### src/rtl/fetch_queue.sv
// rtl/fetch_queue.sv - instruction fetch queue: FIFO of {pc, instr} pairs with pre-split opcode
module fetch_queue #(
    parameter int DEPTH = 8,
    parameter int XLEN  = 32
) (
    input  logic                       clk,
    input  logic                       rst_n,
    input  logic                       flush,
    input  logic                       in_valid,
    output logic                       in_ready,
    input  logic [XLEN-1:0]            in_pc,
    input  logic [XLEN-1:0]            in_instr,
    output logic                       out_valid,
    input  logic                       out_ready,
    output logic [XLEN-1:0]            out_pc,
    output logic [XLEN-1:0]            out_instr,
    output logic [6:0]                 out_opcode,
    output logic [$clog2(DEPTH):0]     count
);

    localparam int PW = $clog2(DEPTH);
    localparam int CW = PW + 1;

    logic [XLEN-1:0] pc_mem    [DEPTH];
    logic [XLEN-1:0] instr_mem [DEPTH];

    logic [PW-1:0] rd_ptr;
    logic [PW-1:0] wr_ptr;
    logic [CW-1:0] count_q;
    logic [CW-1:0] count_next;

    logic push;
    logic pop;

    // Ready/valid depend only on registered count, so no in->out combinational path.
    assign in_ready   = (count_q != CW'(DEPTH));
    assign out_valid  = (count_q != '0);
    assign push       = in_valid & in_ready;
    assign pop        = out_valid & out_ready;

    assign out_pc     = pc_mem[rd_ptr];
    assign out_instr  = instr_mem[rd_ptr];
    assign out_opcode = out_instr[6:0];
    assign count      = count_q;

    always_comb begin
        count_next = count_q;
        if (push && !pop) begin
            count_next = count_q + CW'(1);
        end else if (pop && !push) begin
            count_next = count_q - CW'(1);
        end
    end

    always_ff @(posedge clk) begin
        if (!rst_n || flush) begin
            rd_ptr  <= '0;
            wr_ptr  <= '0;
            count_q <= '0;
        end else begin
            if (push) begin
                wr_ptr <= wr_ptr + PW'(1);
            end
            if (pop) begin
                rd_ptr <= rd_ptr + PW'(1);
            end
            count_q <= count_next;
        end
    end

    // Storage is not reset; a flushed or reset-cycle push is simply never written.
    always_ff @(posedge clk) begin
        if (rst_n && !flush && push) begin
            pc_mem[wr_ptr]    <= in_pc;
            instr_mem[wr_ptr] <= in_instr;
        end
    end

    assert property (@(posedge clk) disable iff (!rst_n) count_q <= CW'(DEPTH));

endmodule

### config.mk
export PLATFORM = asap7
export DESIGN_NAME = fetch_queue
export DESIGN_NICKNAME = d
export VERILOG_FILES = /design/src/rtl/fetch_queue.sv
export SDC_FILE = /design/constraint.sdc
export NUM_CORES = 1
export LEC_CHECK = 0
export BUFFER_PORTS_ARGS = -buffer_cell BUFx2_ASAP7_75t_R
export CAP_MARGIN = 5
export CORE_MARGIN = 1
export CORE_UTILIZATION = 35
export CORNER = BC
export CTS_CLUSTER_SIZE = 14
export DETAILED_ROUTE_END_ITERATION = 10
export MAX_ROUTING_LAYER = M5
export SETUP_SLACK_MARGIN = 10.0
export SYNTH_ARGS = -nofsm -noshare
export SYNTH_HDL_FRONTEND = slang
export SYNTH_SLANG_ARGS = --single-unit
### constraint.sdc
# times in ps, capacitances in fF
create_clock -name clk -period 400 [get_ports clk]
set_input_delay 40 -clock clk [delete_from_list [all_inputs] [get_ports clk]]
set_output_delay 40 -clock clk [all_outputs]
set_load 1 [all_outputs]
### asap7_excerpts/config.mk
# Excerpt of asap7/config.mk
# The design's config.mk overrides what is set with ?=.
export DONT_USE_CELLS          = *x1p*_ASAP7* *xp*_ASAP7*
export DONT_USE_CELLS          += SDF* ICG*
export PLACE_DENSITY ?= 0.60
export MIN_ROUTING_LAYER       ?= M2
export MIN_CLK_ROUTING_LAYER   ?= M4
export MAX_ROUTING_LAYER       ?= M7
### asap7_excerpts/tech.lef
# Excerpt of asap7/lef/asap7_tech_1x_201209.lef
LAYER M2
  TYPE ROUTING ;
  DIRECTION HORIZONTAL ;
  WIDTH 0.018 ;
  PITCH 0.045 0.036 ;
END M2
LAYER M3
  TYPE ROUTING ;
  DIRECTION VERTICAL ;
  PITCH 0.036 ;
  WIDTH 0.018 ;
END M3
LAYER M4
  TYPE ROUTING ;
  DIRECTION HORIZONTAL ;
  PITCH 0.048 ;
  WIDTH 0.024 ;
END M4
LAYER M5
  TYPE ROUTING ;
  DIRECTION VERTICAL ;
  PITCH 0.048 ;
  WIDTH 0.024 ;
END M5
LAYER M6
  TYPE ROUTING ;
  DIRECTION HORIZONTAL ;
  PITCH 0.064 ;
  WIDTH 0.032 ;
END M6
LAYER M7
  TYPE ROUTING ;
  DIRECTION VERTICAL ;
  PITCH 0.064 ;
  WIDTH 0.032 ;
  TYPE ROUTING ;
  DIRECTION VERTICAL ;
END M7
# Excerpt of asap7/lef/asap7sc7p5t_28_R_1x_220121a.lef
SITE asap7sc7p5t
  CLASS CORE ;
  SIZE 0.054 BY 0.270 ;
END asap7sc7p5t
### asap7_excerpts/setRC.tcl
# Excerpt of asap7/setRC.tcl
# Resistance in kohm and capacitance in fF, per um of wire. Final timing uses extracted values instead.
set_layer_rc -layer M2 -resistance 4.62311E-02 -capacitance 1.84542E-01
set_layer_rc -layer M3 -resistance 3.63251E-02 -capacitance 1.53955E-01
set_layer_rc -layer M4 -resistance 2.03083E-02 -capacitance 1.89434E-01
set_layer_rc -layer M5 -resistance 1.93005E-02 -capacitance 1.71593E-01
set_layer_rc -layer M6 -resistance 1.18619E-02 -capacitance 1.76146E-01
set_layer_rc -layer M7 -resistance 1.25311E-02 -capacitance 1.47030E-01
set_wire_rc -signal -resistance 3.23151E-02 -capacitance 1.73323E-01
set_wire_rc -clock -resistance 5.13971E-02 -capacitance 1.44549E-01
### asap7_excerpts/cells.lib
/* Parts of the Liberty data used for synthesis and timing (excerpt, values as in the source). It
   holds, for a selection of cell families, the type with the most instances after synthesis (run
   1). Some cells of the worst setup path after synthesis (run 1) are included. Delay tables are
   given for some arcs of that path, cut to the rows and columns near its slews and loads. Further
   tables are examples, with their first few index points only. Units and nominal conditions, the
   same in each file, are given once. Everything else is left out. */
/* asap7/lib/NLDM/asap7sc7p5t_AO_RVT_FF_nldm_211120.lib.gz */
library (asap7sc7p5t_AO_RVT_FF_nldm_211120) {
  delay_model : table_lookup;
  capacitive_load_unit (1,ff);
  leakage_power_unit : "1pW";
  time_unit : "1ps";
  voltage_unit : "1V";
  input_threshold_pct_fall : 50;
  input_threshold_pct_rise : 50;
  nom_temperature : 0;
  nom_voltage : 0.77;
  output_threshold_pct_fall : 50;
  output_threshold_pct_rise : 50;
  slew_lower_threshold_pct_fall : 10;
  slew_lower_threshold_pct_rise : 10;
  slew_upper_threshold_pct_fall : 90;
  slew_upper_threshold_pct_rise : 90;
  operating_conditions (PVT_0P77V_0C) {
    process : 1;
    temperature : 0;
    voltage : 0.77;
  }
  lu_table_template (delay_template_7x7_x1) {
    variable_1 : input_net_transition;
    variable_2 : total_output_net_capacitance;
  }
  cell (AO21x1_ASAP7_75t_R) {
    area : 0.08748;
    leakage_power () {
      value : 82.0151;
    }
    pin (Y) {
      direction : output;
      function : "(A1 * A2) + (B)";
      max_capacitance : 46.08;
      timing () {
        related_pin : "A2";
        timing_sense : positive_unate;
        timing_type : combinational;
        cell_fall (delay_template_7x7_x1) {
          index_1 ("10, 20");
          index_2 ("0.72, 1.44, 2.88");
          values ( \
            "14.8948, 17.0571, 20.8193", \
            "17.4909, 19.6835, 23.4778" \
          );
        }
      }
    }
    pin (A1) {
      direction : input;
      capacitance : 0.620008;
    }
    pin (A2) {
      direction : input;
      capacitance : 0.634173;
    }
    pin (B) {
      direction : input;
      capacitance : 0.634463;
    }
  }
}
/* asap7/lib/NLDM/asap7sc7p5t_INVBUF_RVT_FF_nldm_220122.lib.gz */
library (asap7sc7p5t_INVBUF_RVT_FF_nldm_211120) {
  lu_table_template (delay_template_7x7_x1) {
    variable_1 : input_net_transition;
    variable_2 : total_output_net_capacitance;
  }
  cell (BUFx2_ASAP7_75t_R) {
    area : 0.0729;
    pin (Y) {
      direction : output;
      function : "A";
      max_capacitance : 92.16;
      timing () {
        related_pin : "A";
        timing_sense : positive_unate;
        timing_type : combinational;
        cell_rise (delay_template_7x7_x1) {
          index_1 ("10, 20, 40");
          index_2 ("2.88, 5.76, 11.52");
          values ( \
            "16.6819, 20.7855, 28.5441", \
            "19.4002, 23.4934, 31.2509", \
            "23.184, 27.2907, 35.1222" \
          );
        }
      }
    }
    pin (A) {
      direction : input;
      capacitance : 0.577042;
    }
  }
  cell (INVx1_ASAP7_75t_R) {
    area : 0.04374;
    leakage_power () {
      value : 32.6162;
    }
    pin (Y) {
      direction : output;
      function : "!A";
      max_capacitance : 46.08;
      timing () {
        related_pin : "A";
        timing_sense : negative_unate;
        timing_type : combinational;
        cell_rise (delay_template_7x7_x1) {
          index_1 ("20, 40");
          index_2 ("0.72, 1.44, 2.88");
          values ( \
            "8.68634, 11.5546, 16.0743", \
            "11.5826, 15.3862, 21.4407" \
          );
        }
      }
    }
    pin (A) {
      direction : input;
      capacitance : 0.683716;
    }
  }
}
/* asap7/lib/NLDM/asap7sc7p5t_OA_RVT_FF_nldm_211120.lib.gz */
library (asap7sc7p5t_OA_RVT_FF_nldm_211120) {
  lu_table_template (delay_template_7x7_x1) {
    variable_1 : input_net_transition;
    variable_2 : total_output_net_capacitance;
  }
  cell (OAI21x1_ASAP7_75t_R) {
    area : 0.11664;
    pin (Y) {
      direction : output;
      function : "(!A1 * !A2) + (!B)";
      max_capacitance : 46.08;
      timing () {
        related_pin : "A2";
        timing_sense : negative_unate;
        timing_type : combinational;
        cell_fall (delay_template_7x7_x1) {
          index_1 ("20, 40");
          index_2 ("0.72, 1.44");
          values ( \
            "8.36556, 10.1542", \
            "10.1684, 12.3779" \
          );
        }
      }
    }
    pin (A1) {
      direction : input;
      capacitance : 1.23921;
    }
    pin (A2) {
      direction : input;
      capacitance : 1.07892;
    }
    pin (B) {
      direction : input;
      capacitance : 1.37889;
    }
  }
}
/* asap7/lib/NLDM/asap7sc7p5t_SIMPLE_RVT_FF_nldm_211120.lib.gz */
library (asap7sc7p5t_SIMPLE_RVT_FF_nldm_250407) {
  cell (NAND2x1_ASAP7_75t_R) {
    area : 0.08748;
    cell_leakage_power : 73.0228;
    leakage_power () {
      value : 73.0228;
    }
    pin (Y) {
      direction : output;
      function : "(!A) + (!B)";
      max_capacitance : 46.08;
    }
    pin (A) {
      direction : input;
      capacitance : 1.07898;
    }
    pin (B) {
      direction : input;
      capacitance : 1.08055;
    }
  }
  cell (NOR2x1_ASAP7_75t_R) {
    area : 0.08748;
    cell_leakage_power : 45.8729;
    leakage_power () {
      value : 45.8729;
    }
    pin (Y) {
      direction : output;
      function : "(!A * !B)";
      max_capacitance : 46.08;
    }
    pin (A) {
      direction : input;
      capacitance : 1.08944;
    }
    pin (B) {
      direction : input;
      capacitance : 1.10419;
    }
  }
}
/* asap7/lib/NLDM/asap7sc7p5t_SEQ_RVT_FF_nldm_220123.lib */
library (asap7sc7p5t_SEQ_RVT_FF_nldm_220123) {
  lu_table_template (delay_template_7x7) {
    variable_1 : input_net_transition;
    variable_2 : total_output_net_capacitance;
  }
  power_lut_template (passive_power_template_7x1) {
    variable_1 : input_transition_time;
  }
  cell (DFFHQNx1_ASAP7_75t_R) {
    area : 0.2916;
    leakage_power () {
      value : 150.698;
    }
    pin (QN) {
      direction : output;
      function : "IQN";
      max_capacitance : 46.08;
      timing () {
        related_pin : "CLK";
        timing_sense : non_unate;
        timing_type : rising_edge;
        cell_fall (delay_template_7x7) {
          index_1 ("5, 10");
          index_2 ("2.88, 5.76");
          values ( \
            "41.5655, 50.4255", \
            "43.095, 51.954" \
          );
        }
      }
    }
    pin (CLK) {
      direction : input;
      capacitance : 0.52201;
      internal_power () {
        when : "(!D * !QN)";
        fall_power (passive_power_template_7x1) {
          index_1 ("5, 10");
          values ( \
            "0.729938, 0.724046" \
          );
        }
      }
    }
    pin (D) {
      direction : input;
      capacitance : 0.62135;
    }
    ff (IQN,IQNN) {
      clocked_on : "CLK";
      next_state : "!D";
    }
  }
}
# --- Use of the excerpt's cells after synthesis (run 1) ---
synth_cell_usage:
  columns: ["lib_cell", "n", "total_area_um2"]
  rows:
  - ["DFFHQNx1", 525, 153.090]
  - ["NOR2x1", 386, 33.767]
  - ["NAND2x1", 326, 28.518]
  - ["AO21x1", 258, 22.570]
  - ["INVx1", 208, 9.098]
  - ["BUFx2", 119, 8.675]
  - ["OAI21x1", 66, 7.698]
  - ["types not in the excerpt (21)", 841, 93.618]
  - ["all cells", 2729, 357.035]

# --- Cell delays on the worst setup path before layout (run 1) ---
# OpenSTA, ideal clock, no wires.
synth_launch:
  path_kind: "reg-to-output"
  launch_clock_arrival_ps: 0.0
synth_arcs:
  columns: ["lib_cell", "pins", "edges", "input_transition_ps", "load_fF", "arc_delay_ps"]
  rows:
  - ["DFFHQNx1", "CLK to QN", "rise to fall", 0.0, 2.99, 40.4]
  - ["INVx1", "A to Y", "fall to rise", 25.3, 1.15, 11.3]
  - ["BUFx2", "A to Y", "rise to rise", 13.6, 5.21, 21.0]
  - ["BUFx2", "A to Y", "rise to rise", 18.5, 7.77, 25.8]
  - ["BUFx2", "A to Y", "rise to rise", 26.0, 10.78, 31.4]
  - ["OAI21x1", "A2 to Y", "rise to fall", 34.9, 0.63, 9.5]
  - ["AO21x1", "A2 to Y", "fall to fall", 11.5, 0.65, 15.1]
  - ["OA21x2", "A2 to Y", "fall to fall", 7.1, 1.58, 17.7]
  - ["BUFx2", "A to Y", "fall to fall", 8.6, 1.00, 13.9]
synth_capture:
  arrival_time_ps: 186.0
  required_ps: 360.0
  setup_slack_ps: 174.0

==> results of run 1 <==
[cells by family (layout without fill, tap and decap cells)]
group,count (synthesis),in the layout
and+or+nand+nor,868,868
xor gates and xnor gates,5,5
adders and majority gates,1,1
DFF,525,525
buffers and inverters,426,648
AOI/OAI and AO/OA,904,904
[synthesized netlist by cell type (all sizes together)]
cell and number:
DFFHQN 525, AO21 450, NOR2 386, NAND2 326
BUF 218, INV 208, OA211 194, OA21 193
OR2 67, OAI21 66, OR3 66, AND3 7
AND2 5, AND4 5, XNOR2 4, AND5 3
OR5 2, AOI21 1, FA 1, NAND3 1
XOR2 1
[power breakdown]
part | total, uW | leakage, uW | switching (uW) | internal (uW)
logic | 847 | 0.186 | 316 | 530
clock network | 1730 | 0.0142 | 752 | 981
registers | 2360 | 0.0695 | 126 | 2230
[critical path: stages, from the launching register on]
cell	delay, ps
DFFHQNx3	59
BUFx16f	26
OA211x2	68
OR3x1	21
OA21x2	13
BUFx2	14
[per-layer routing]
metal	up-vias	global-route usage [%]	part of all wire, %	wire length, um
M7	-	-	0	0
M6	0	-	0	0
M2	13117	19.7	44	3400
M5	0	1.36	2.2	168
M4	162	1.41	6.3	487
M3	909	15.8	48	3680
M1	9388	-	-	-
[registers in the layout, summed over array words and instances (netlist names), named ones only]
signal and cells:
wr_ptr 3, pc_mem 256, count 4, rd_ptr 3, instr_mem 256
[per-stage QoR]
step | hold WS [ps] | cells | setup WS [ps] | cell area (um2) | util, %
floorplan | 43.6 | 2729 | 174 | 357 | -
CTS | 0.0365 | 3231 | 10.4 | 385 | 38.3
global route | 0.0105 | 3244 | 13.8 | 387 | 38.4
finish | 4.51 | 3244 | 28.8 | 387 | 38.4
detailed placement | 44.8 | 3015 | 85.9 | 359 | 35.7
global placement | 44.9 | 3015 | 86.0 | 359 | 35.7
[timing repair]
item | in CTS | in global routing
pin swaps | 0 | 11
setup buffers | 0 | 12
resized for setup | 1 | 5
endpoints found under the hold margin | 516 | 1
hold buffers | 162 | 1
setup endpoints to repair | 23 | 47
[final cells by class]
| class | instances | area share (%) |
|---|---|---|
| clock buffer | 51 | 3.59 |
| timing repair buffer | 386 | 8.06 |
| sequential | 525 | 39.6 |
| inverter | 208 | 2.37 |
| clock inverter | 3 | 0.166 |
| tap | 293 | 2.21 |
| multi-input combinational | 1778 | 44.0 |
[worst min path at each step]
stage / start / to / cells after the start
floorplan: in_instr[10] / instr_mem[1][10] / 1
CTS: in_instr[0] / instr_mem[7][0] / 3
global placement: instr_mem[2][0] / instr_mem[2][0] / 2
finish: in_instr[5] / instr_mem[5][5] / 3
detailed placement: pc_mem[2][30] / pc_mem[2][30] / 2
global route: in_instr[14] / instr_mem[6][14] / 3
==> impl_metrics.py, run 1 <==
metrics = {
    "die": {
        "ios": 146,
        "start_util_pct": 35.5,
        "row_count": 117,
        "coreArea_um2": 1010,
        "die-height_um": 33.9,
        "dieArea_um2": 1150,
        "die_x_um": 33.9,
    },
    "pwr": {
        "power_uw": 4940,
        "irDropWorstVdd_mv": 5.55,
        "leakage_uw": 0.270,
        "power_density_nw_per_um2": 12800,
    },
    "synthesis": {
        "synthCells": 2729,
        "yosys.area_share.simple_pct": 21.5,
        "synth_seq_cells": 525,
        "synth.cell_area_um2": 357,
        "yosys_warnings": 1,
        "synth_comb_area_leader": "compound AO/OA/AOI/OAI gates",
        "synth_cell_types": 28,
        "yosysTopAreaCellShare_pct": 42.9,
        "synth_compound_area_share_pct": 25.9,
        "synthAdderAreaFrac_pct": 0.0572,
        "syn_avg_cell_area_um2": 0.131,
        "ys_seq_area_share_pct": 42.9,
        "ys_top_cells_by_area": "DFFHQNx1 (43%), NOR2x1 (9.5%), NAND2x1 (8.0%), OA211x2 (6.3%), AO21x1 (6.3%)",
        "synth_xor_area_share_pct": 0.225,
        "synthesis.nets": 2799,
        "synth_top_cell_by_area": "DFFHQNx1",
    },
    "routing": {
        "post_drt_wl_per_cell_um": 2.38,
        "drc": 0,
        "first_pass_iters": 4,
        "vias": 23576,
        "wirelength_mm": 7.73,
        "antenna_left": 0,
        "routed_via_density": 7.27,
        "drtIter0Drc": 502,
    },
    "worst_setup_path": {
        "worstPathArrival_ps": 331,
        "worst_setup_path_start_kind": "flip-flop",
        "setup.worst_path.class": "reg2out",
        "r2r_end": "instr_mem[6][31]",
        "critPathCaptureType": "output port",
        "regToRegSetupSlack_ps": 101,
        "cp.required_ps": 360,
        "regToRegStartpoint": "count[2]",
        "rr_worst_depth": 6,
        "critPathCapture": "out_instr[9]",
        "crit_fanout": 111,
    },
    "timing": {
        "setup_viol": 0,
        "worst_pin_slew_ps": 173,
        "fin_tns_setup_ps": 0,
        "slew_violations": 0,
        "period_needed_ps": 371,
        "rsz0062_at_grt": "false",
        "min_period_over_period_pct": 92.8,
        "finalHoldViolations": 0,
        "timing.slew.headroom_pct": 45.8,
        "max_freq_mhz": 2690,
        "skew_ps": 9.61,
    },
    "finish": {
        "seq_area_um2": 153,
        "nets": 3012,
        "drive_gt1_share_pct": 37.6,
        "final_cell_mix": "DFFHQNx1 (522), NOR2x1 (386), NAND2x1 (326)",
        "syn_to_final_growth_pct": 8.30,
        "num-fill-cells": 4735,
        "multi_input_area_um2": 170,
        "final_common_cell": "DFFHQNx1",
        "antenna_cells": 0,
    },
    "grt": {
        "track_usage_pct": 10.3,
        "overflow": 0,
        "grt_max_degree": 112,
        "grt_pass1_vias": 21868,
        "grt_pass1_wl_mm": 11.8,
    },
    "placement": {
        "place_congestion": 0.593,
        "dp_hpwl_mm": 4.65,
        "port_buffers": 145,
    },
    "clock_tree": {
        "clk_latency_ps": 76,
        "clockBufferDepth": 3,
        "clk_pin_slew_ps": 11,
        "cts-htree-levels": 2,
        "clock_sink_count": 525,
        "cts_tree": "built",
        "root_buffer": "BUFx8",
        "cts_inserted_buffers": 43,
    },
    "run_status": {
        "outcome": "complete, no violations",
    },
    "run": {
        "maxCapViolCount": 0,
    },
    "min_path": {
        "hp-class": "in2reg",
    },
}
Power figures use the tool's default switching activity.
==> run 2: changes to the inputs <==
- clock period: 400 -> 363 ps (I/O delays scaled with it)
==> run 2 against run 1 <==
Compared with the run above:
- flip-flop and latch count unchanged
- clock-buffer cell count up 1
- clock skew up 0.20 ps
- register-to-register slack got worse by 28 ps
- via count is 0.62% lower
- critical path type unchanged
==> impl_metrics.py, run 2 (synthesis results as in run 1) <==
metrics = {
    "finish": {
        "nets": 2980,
        "syn_to_final_growth_pct": 7.64,
        "num-fill-cells": 4666,
        "antenna_cells": 0,
        "final_cell_mix": "DFFHQNx1 (522), NOR2x1 (386), NAND2x1 (326)",
        "drive_gt1_share_pct": 37.0,
        "multi_input_area_um2": 170,
        "fin_area_um2": 384,
        "final_common_cell": "DFFHQNx1",
        "seq_area_um2": 153,
    },
    "clock_tree": {
        "cts-htree-levels": 2,
        "cts_inserted_buffers": 43,
        "clk_pin_slew_ps": 10,
        "root_buffer": "BUFx8",
        "clock_sink_count": 525,
        "cts_tree": "built",
        "clk_latency_ps": 76,
        "clockBufferDepth": 3,
    },
    "pwr": {
        "power_density_nw_per_um2": 14200,
        "intPower_uw": 4130,
        "pwr-share-comb_pct": 17.0,
        "clock_power_share_pct": 35.4,
        "irDropWorstVdd_mv": 4.36,
        "leakage_uw": 0.268,
        "pwr-share-seq_pct": 47.7,
        "p_switching_uw": 1310,
        "swShare_pct": 24.1,
    },
    "timing": {
        "period_needed_ps": 357,
        "rsz0062_at_grt": "true",
        "fin_tns_setup_ps": 0,
        "setup_viol": 0,
        "timing.slew.headroom_pct": 32.5,
        "skew_ps": 9.81,
        "min_period_over_period_pct": 98.4,
        "worst_pin_slew_ps": 216,
        "finalHoldViolations": 0,
        "slew_violations": 0,
        "max_freq_mhz": 2800,
    },
    "worst_setup_path": {
        "crit_fanout": 52,
        "rr_worst_depth": 6,
        "r2r_end": "instr_mem[5][10]",
        "setup.worst_path.class": "reg2out",
        "regToRegSetupSlack_ps": 74,
        "worst_setup_path_start_kind": "flip-flop",
        "regToRegStartpoint": "count[2]",
        "cp.required_ps": 327,
        "critPathCaptureType": "output port",
        "worstPathArrival_ps": 321,
    },
    "run_status": {
        "outcome": "complete, no violations",
    },
    "placement": {
        "port_buffers": 145,
        "dpl_cell_area_um2": 359,
        "dp_hpwl_mm": 4.77,
        "place_congestion": 0.587,
    },
    "grt": {
        "grt_max_degree": 101,
        "grt_pass1_vias": 21822,
        "track_usage_pct": 10.3,
        "grt_pass1_wl_mm": 11.8,
        "overflow": 0,
    },
    "die": {
        "die_x_um": 33.9,
        "ios": 146,
        "dieArea_um2": 1150,
        "row_count": 117,
        "die-height_um": 33.9,
        "coreArea_um2": 1010,
        "start_util_pct": 35.5,
    },
    "routing": {
        "post_drt_wl_per_cell_um": 2.40,
        "m2_length_mm": 3.38,
        "drc": 0,
        "m3_length_mm": 3.67,
        "wirelength_mm": 7.72,
        "first_pass_iters": 4,
        "drtIter0Drc": 473,
        "antenna_left": 0,
        "wl_m4_um": 495,
        "routed_via_density": 7.29,
        "vias": 23429,
    },
    "run": {
        "maxCapViolCount": 0,
    },
    "min_path": {
        "whs_path_depth": 4,
        "hp-class": "in2reg",
        "min_to": "instr_mem[7][26]",
        "min_from": "in_instr[26]",
    },
}
==> run 2: final cells by class <==
type | instances | area share [%]
well taps | 293 | 2.22
clock buffers | 52 | 3.68
flip-flops and latches | 525 | 39.9
repair buffers | 354 | 7.48
clock inverters | 3 | 0.114
multi-input cells | 1778 | 44.3
inverters | 208 | 2.39
==> run 2: power groups by stage <==
| stage | registers [uW] | clock network, uW | logic (uW) |
|---|---|---|---|
| 6_report | 2600 | 1930 | 924 |
| 5_1_grt | 2600 | 2020 | 969 |
| 4_1_cts | 2600 | 1960 | 929 |
| 3_5_place_dp | 2660 | 0 | 889 |
| 3_3_place_gp | 2660 | 0 | 885 |
| 2_1_floorplan | 2650 | 0 | 713 |
==> run 2: critical path: stages (launching register included) <==
cell,delay [ps]
DFFHQNx3,59
BUFx3,37
OA211x2,61
OR3x1,21
OA21x2,13
BUFx2,14
==> run 2: per-stage QoR <==
stage | setup WS (ps) | util, % | total power (uW) | hold slack, ps | cells
floorplan | 141 | - | 3360 | 39.9 | 2729
global placement | 96.2 | 35.7 | 3550 | 44.9 | 3018
detailed placement | 92.9 | 35.7 | 3550 | 44.8 | 3018
CTS | 14.4 | 38.2 | 5490 | 0.310 | 3211
global route | 6.36 | 38.2 | 5590 | 3.40 | 3213
finish | 5.71 | 38.2 | 5450 | 7.98 | 3213
==> run 2: routing by layer <==
metal | part of all wire (%) | track usage [%] | vias up
M5 | 2.2 | 1.36 | 0
M6 | 0 | - | 0
M1 | - | - | 9325
M4 | 6.4 | 1.59 | 145
M2 | 44 | 19.4 | 13076
M3 | 48 | 16.0 | 883
M7 | 0 | - | -
==> run 2: repair_timing <==
item | in CTS | in global routing
setup buffers | 0 | 2
endpoints found under the setup margin | 0 | 40
gates resized for setup | 0 | 3
endpoints found under the hold margin | 519 | 0
hold buffers | 138 | 0
==> run 2: how the worst max path moves through the flow <==
stage | startpoint | endpoint | slack [ps] | depth (start not counted)
2_1_floorplan | flip-flop | out_opcode[2] | 141 | 8
3_3_place_gp | count[2] | instr_mem[5][2] | 96 | 6
3_5_place_dp | count[2] | instr_mem[2][5] | 93 | 6
4_1_cts | flip-flop | out_pc[4] | 14 | 6
5_1_grt | flip-flop | out_instr[6] | 6 | 5
6_report | flip-flop | out_pc[15] | 6 | 5
==> run 3: changes to the inputs <==
- GPL_TIMING_DRIVEN: unset -> 0
==> run 3 against run 2 <==
Compared with the run above:
- critical path depth grew 3
- wire length rose by 15%
- hold slack got worse by 4.1 ps
- final area grew 4.5%
- sequential power about the same
- die area is the same
- via count grew 5.1%
- sequential share of layout area shrank 1.7 points
- utilization rose by 1.7 points
- worst setup slack better by 13 ps
- flip-flop and latch count unchanged
- critical path type unchanged
- largest cell class unchanged
- largest power group unchanged
==> impl_metrics.py, run 3 (synthesis results as in run 1) <==
metrics = {
    "die": {
        "dieArea_um2": 1150,
        "die_x_um": 33.9,
        "row_count": 117,
        "ios": 146,
        "start_util_pct": 35.5,
        "coreArea_um2": 1010,
        "die-height_um": 33.9,
    },
    "finish": {
        "utilization_pct": 39.9,
        "nets": 3144,
        "final_cell_mix": "DFFHQNx1 (524), BUFx2 (412), NOR2x1 (386)",
        "multi_input_area_um2": 170,
        "final_common_cell": "DFFHQNx1",
        "seq_area_um2": 153,
        "num-fill-cells": 5047,
        "antenna_cells": 0,
        "syn_to_final_growth_pct": 12.4,
        "drive_gt1_share_pct": 40.0,
    },
    "clock_tree": {
        "post-cts-setup-buffer-count": 0,
        "clk_latency_ps": 73,
        "clockBufferDepth": 3,
        "root_buffer": "BUFx8",
        "cts-htree-levels": 2,
        "cts_tree": "built",
        "clk_pin_slew_ps": 14,
        "clock_sink_count": 525,
        "cts_inserted_buffers": 43,
    },
    "routing": {
        "antenna_left": 0,
        "drc": 0,
        "wirelength_mm": 8.88,
        "routed_via_density": 7.31,
        "drtIter0Drc": 414,
        "vias": 24614,
        "post_drt_wl_per_cell_um": 2.64,
        "first_pass_iters": 4,
    },
    "worst_setup_path": {
        "cp_slowest_cell": "DFFHQNx1",
        "critPathBufInv": 4,
        "setup.worst_path.class": "reg2out",
        "cp_slowest_stage_delay_ps": 47,
        "crit_top_cell": "BUFx2",
        "worst_setup_path_start_kind": "flip-flop",
        "cp_cell_sequence": "BUFx2 > BUFx2 > BUFx2 > NAND2x1 > OA211x2 > OR3x1 > OA21x2 > BUFx2",
        "worstPathArrival_ps": 308,
        "regToRegSetupSlack_ps": 117,
        "crit_family": "buffers and inverters",
        "crit_fanout": 10,
        "cp.required_ps": 327,
        "critPathCaptureType": "output port",
    },
    "timing": {
        "setup_viol": 0,
        "slew_violations": 0,
        "skew_ps": 7.23,
        "finalHoldViolations": 0,
        "min_period_over_period_pct": 95.0,
        "timing.slew.headroom_pct": 73.5,
        "rsz0062_at_grt": "true",
        "finalHoldWorstSlack_ps": 3.85,
        "fin_tns_setup_ps": 0,
        "max_freq_mhz": 2900,
        "worst_pin_slew_ps": 84.8,
        "period_needed_ps": 345,
    },
    "pwr": {
        "pwr-share-seq_pct": 47.6,
        "swShare_pct": 24.3,
        "power_density_nw_per_um2": 13600,
        "pwr-share-comb_pct": 17.7,
        "p_switching_uw": 1330,
        "irDropWorstVdd_mv": 4.55,
        "intPower_uw": 4120,
        "clock_power_share_pct": 34.7,
        "leakage_uw": 0.290,
    },
    "placement": {
        "port_buffers": 145,
        "dp_hpwl_mm": 6.09,
        "place_congestion": 0.625,
    },
    "run": {
        "maxCapViolCount": 0,
    },
    "run_status": {
        "outcome": "complete, no violations",
    },
    "grt": {
        "grt_max_degree": 15,
        "track_usage_pct": 11.8,
        "grt_pass1_vias": 21960,
        "overflow": 0,
        "grt_pass1_wl_mm": 13.0,
    },
    "min_path": {
        "hp-class": "in2reg",
    },
}
==> run 3: changes by cell type in the layout (fill, tap and decap cells not counted), sizes merged <==
| cell | change |
|---|---|
| INV | -2 |
| BUF | +157 |
==> run 3: final timing paths <==
kind	startpoint	endpoint	depth (start not counted)
setup / recovery	flip-flop	out_pc[3]	8
setup reg to reg	count[2]	instr_mem[6][7]	7
hold reg to reg	rd_ptr[1]	flip-flop	2
hold / removal	in_instr[29]	instr_mem[0][29]	4
==> run 3: tightest hold or removal path, delay by kind of cell <==
kind | cells | cell delay (ps)
buffers and inverters | 3 | 37
AO/OA/AOI/OAI | 1 | 17
==> run 3: final cells by class <==
type                       instances  area share, %
buffer                           218           6.21
clock buffer                      45           3.41
clock inverter                     1         0.0291
inverter                         208           2.27
multi-input combinational       1778           42.4
sequential                       525           38.1
tap                              293           2.13
timing repair buffer             300           5.45
==> run 3: what timing repair did <==
item / 4_1_cts / 5_1_grt
hold endpoints to repair: 515 / 0
setup endpoints to repair: 67 / 28
hold buffers: 155 / 0
resized for setup: 6 / 5
==> run 3: power by group through the flow <==
stage	Sequential, uW	Combinational (uW)	Clock, uW
2_1_floorplan	2650	713	0
3_3_place_gp	2660	923	0
3_5_place_dp	2660	924	0
4_1_cts	2600	968	1900
5_1_grt	2600	1010	1970
6_report	2590	965	1890
==> run 3: per-layer routing <==
layer  GRT usage [%]  vias up  routed length (um)
M7                 -        -                   0
M6                 -        0                   0
M5              1.57        0                 207
M4              1.45      157                 564
M3              17.7     1024                4080
M2              23.3    13789                4030
M1                 -     9644                   -
==> run 3: per-stage QoR <==
stage | instances | area (um2) | setup WS [ps] | power [uW]
4_1_cts | 3368 | 401 | 10.0 | 5470
5_1_grt | 3368 | 401 | 6.98 | 5580
6_report | 3368 | 401 | 18.2 | 5450
3_3_place_gp | 3167 | 376 | 72.7 | 3580
3_5_place_dp | 3167 | 376 | 71.2 | 3580
2_1_floorplan | 2729 | 357 | 141 | 3360
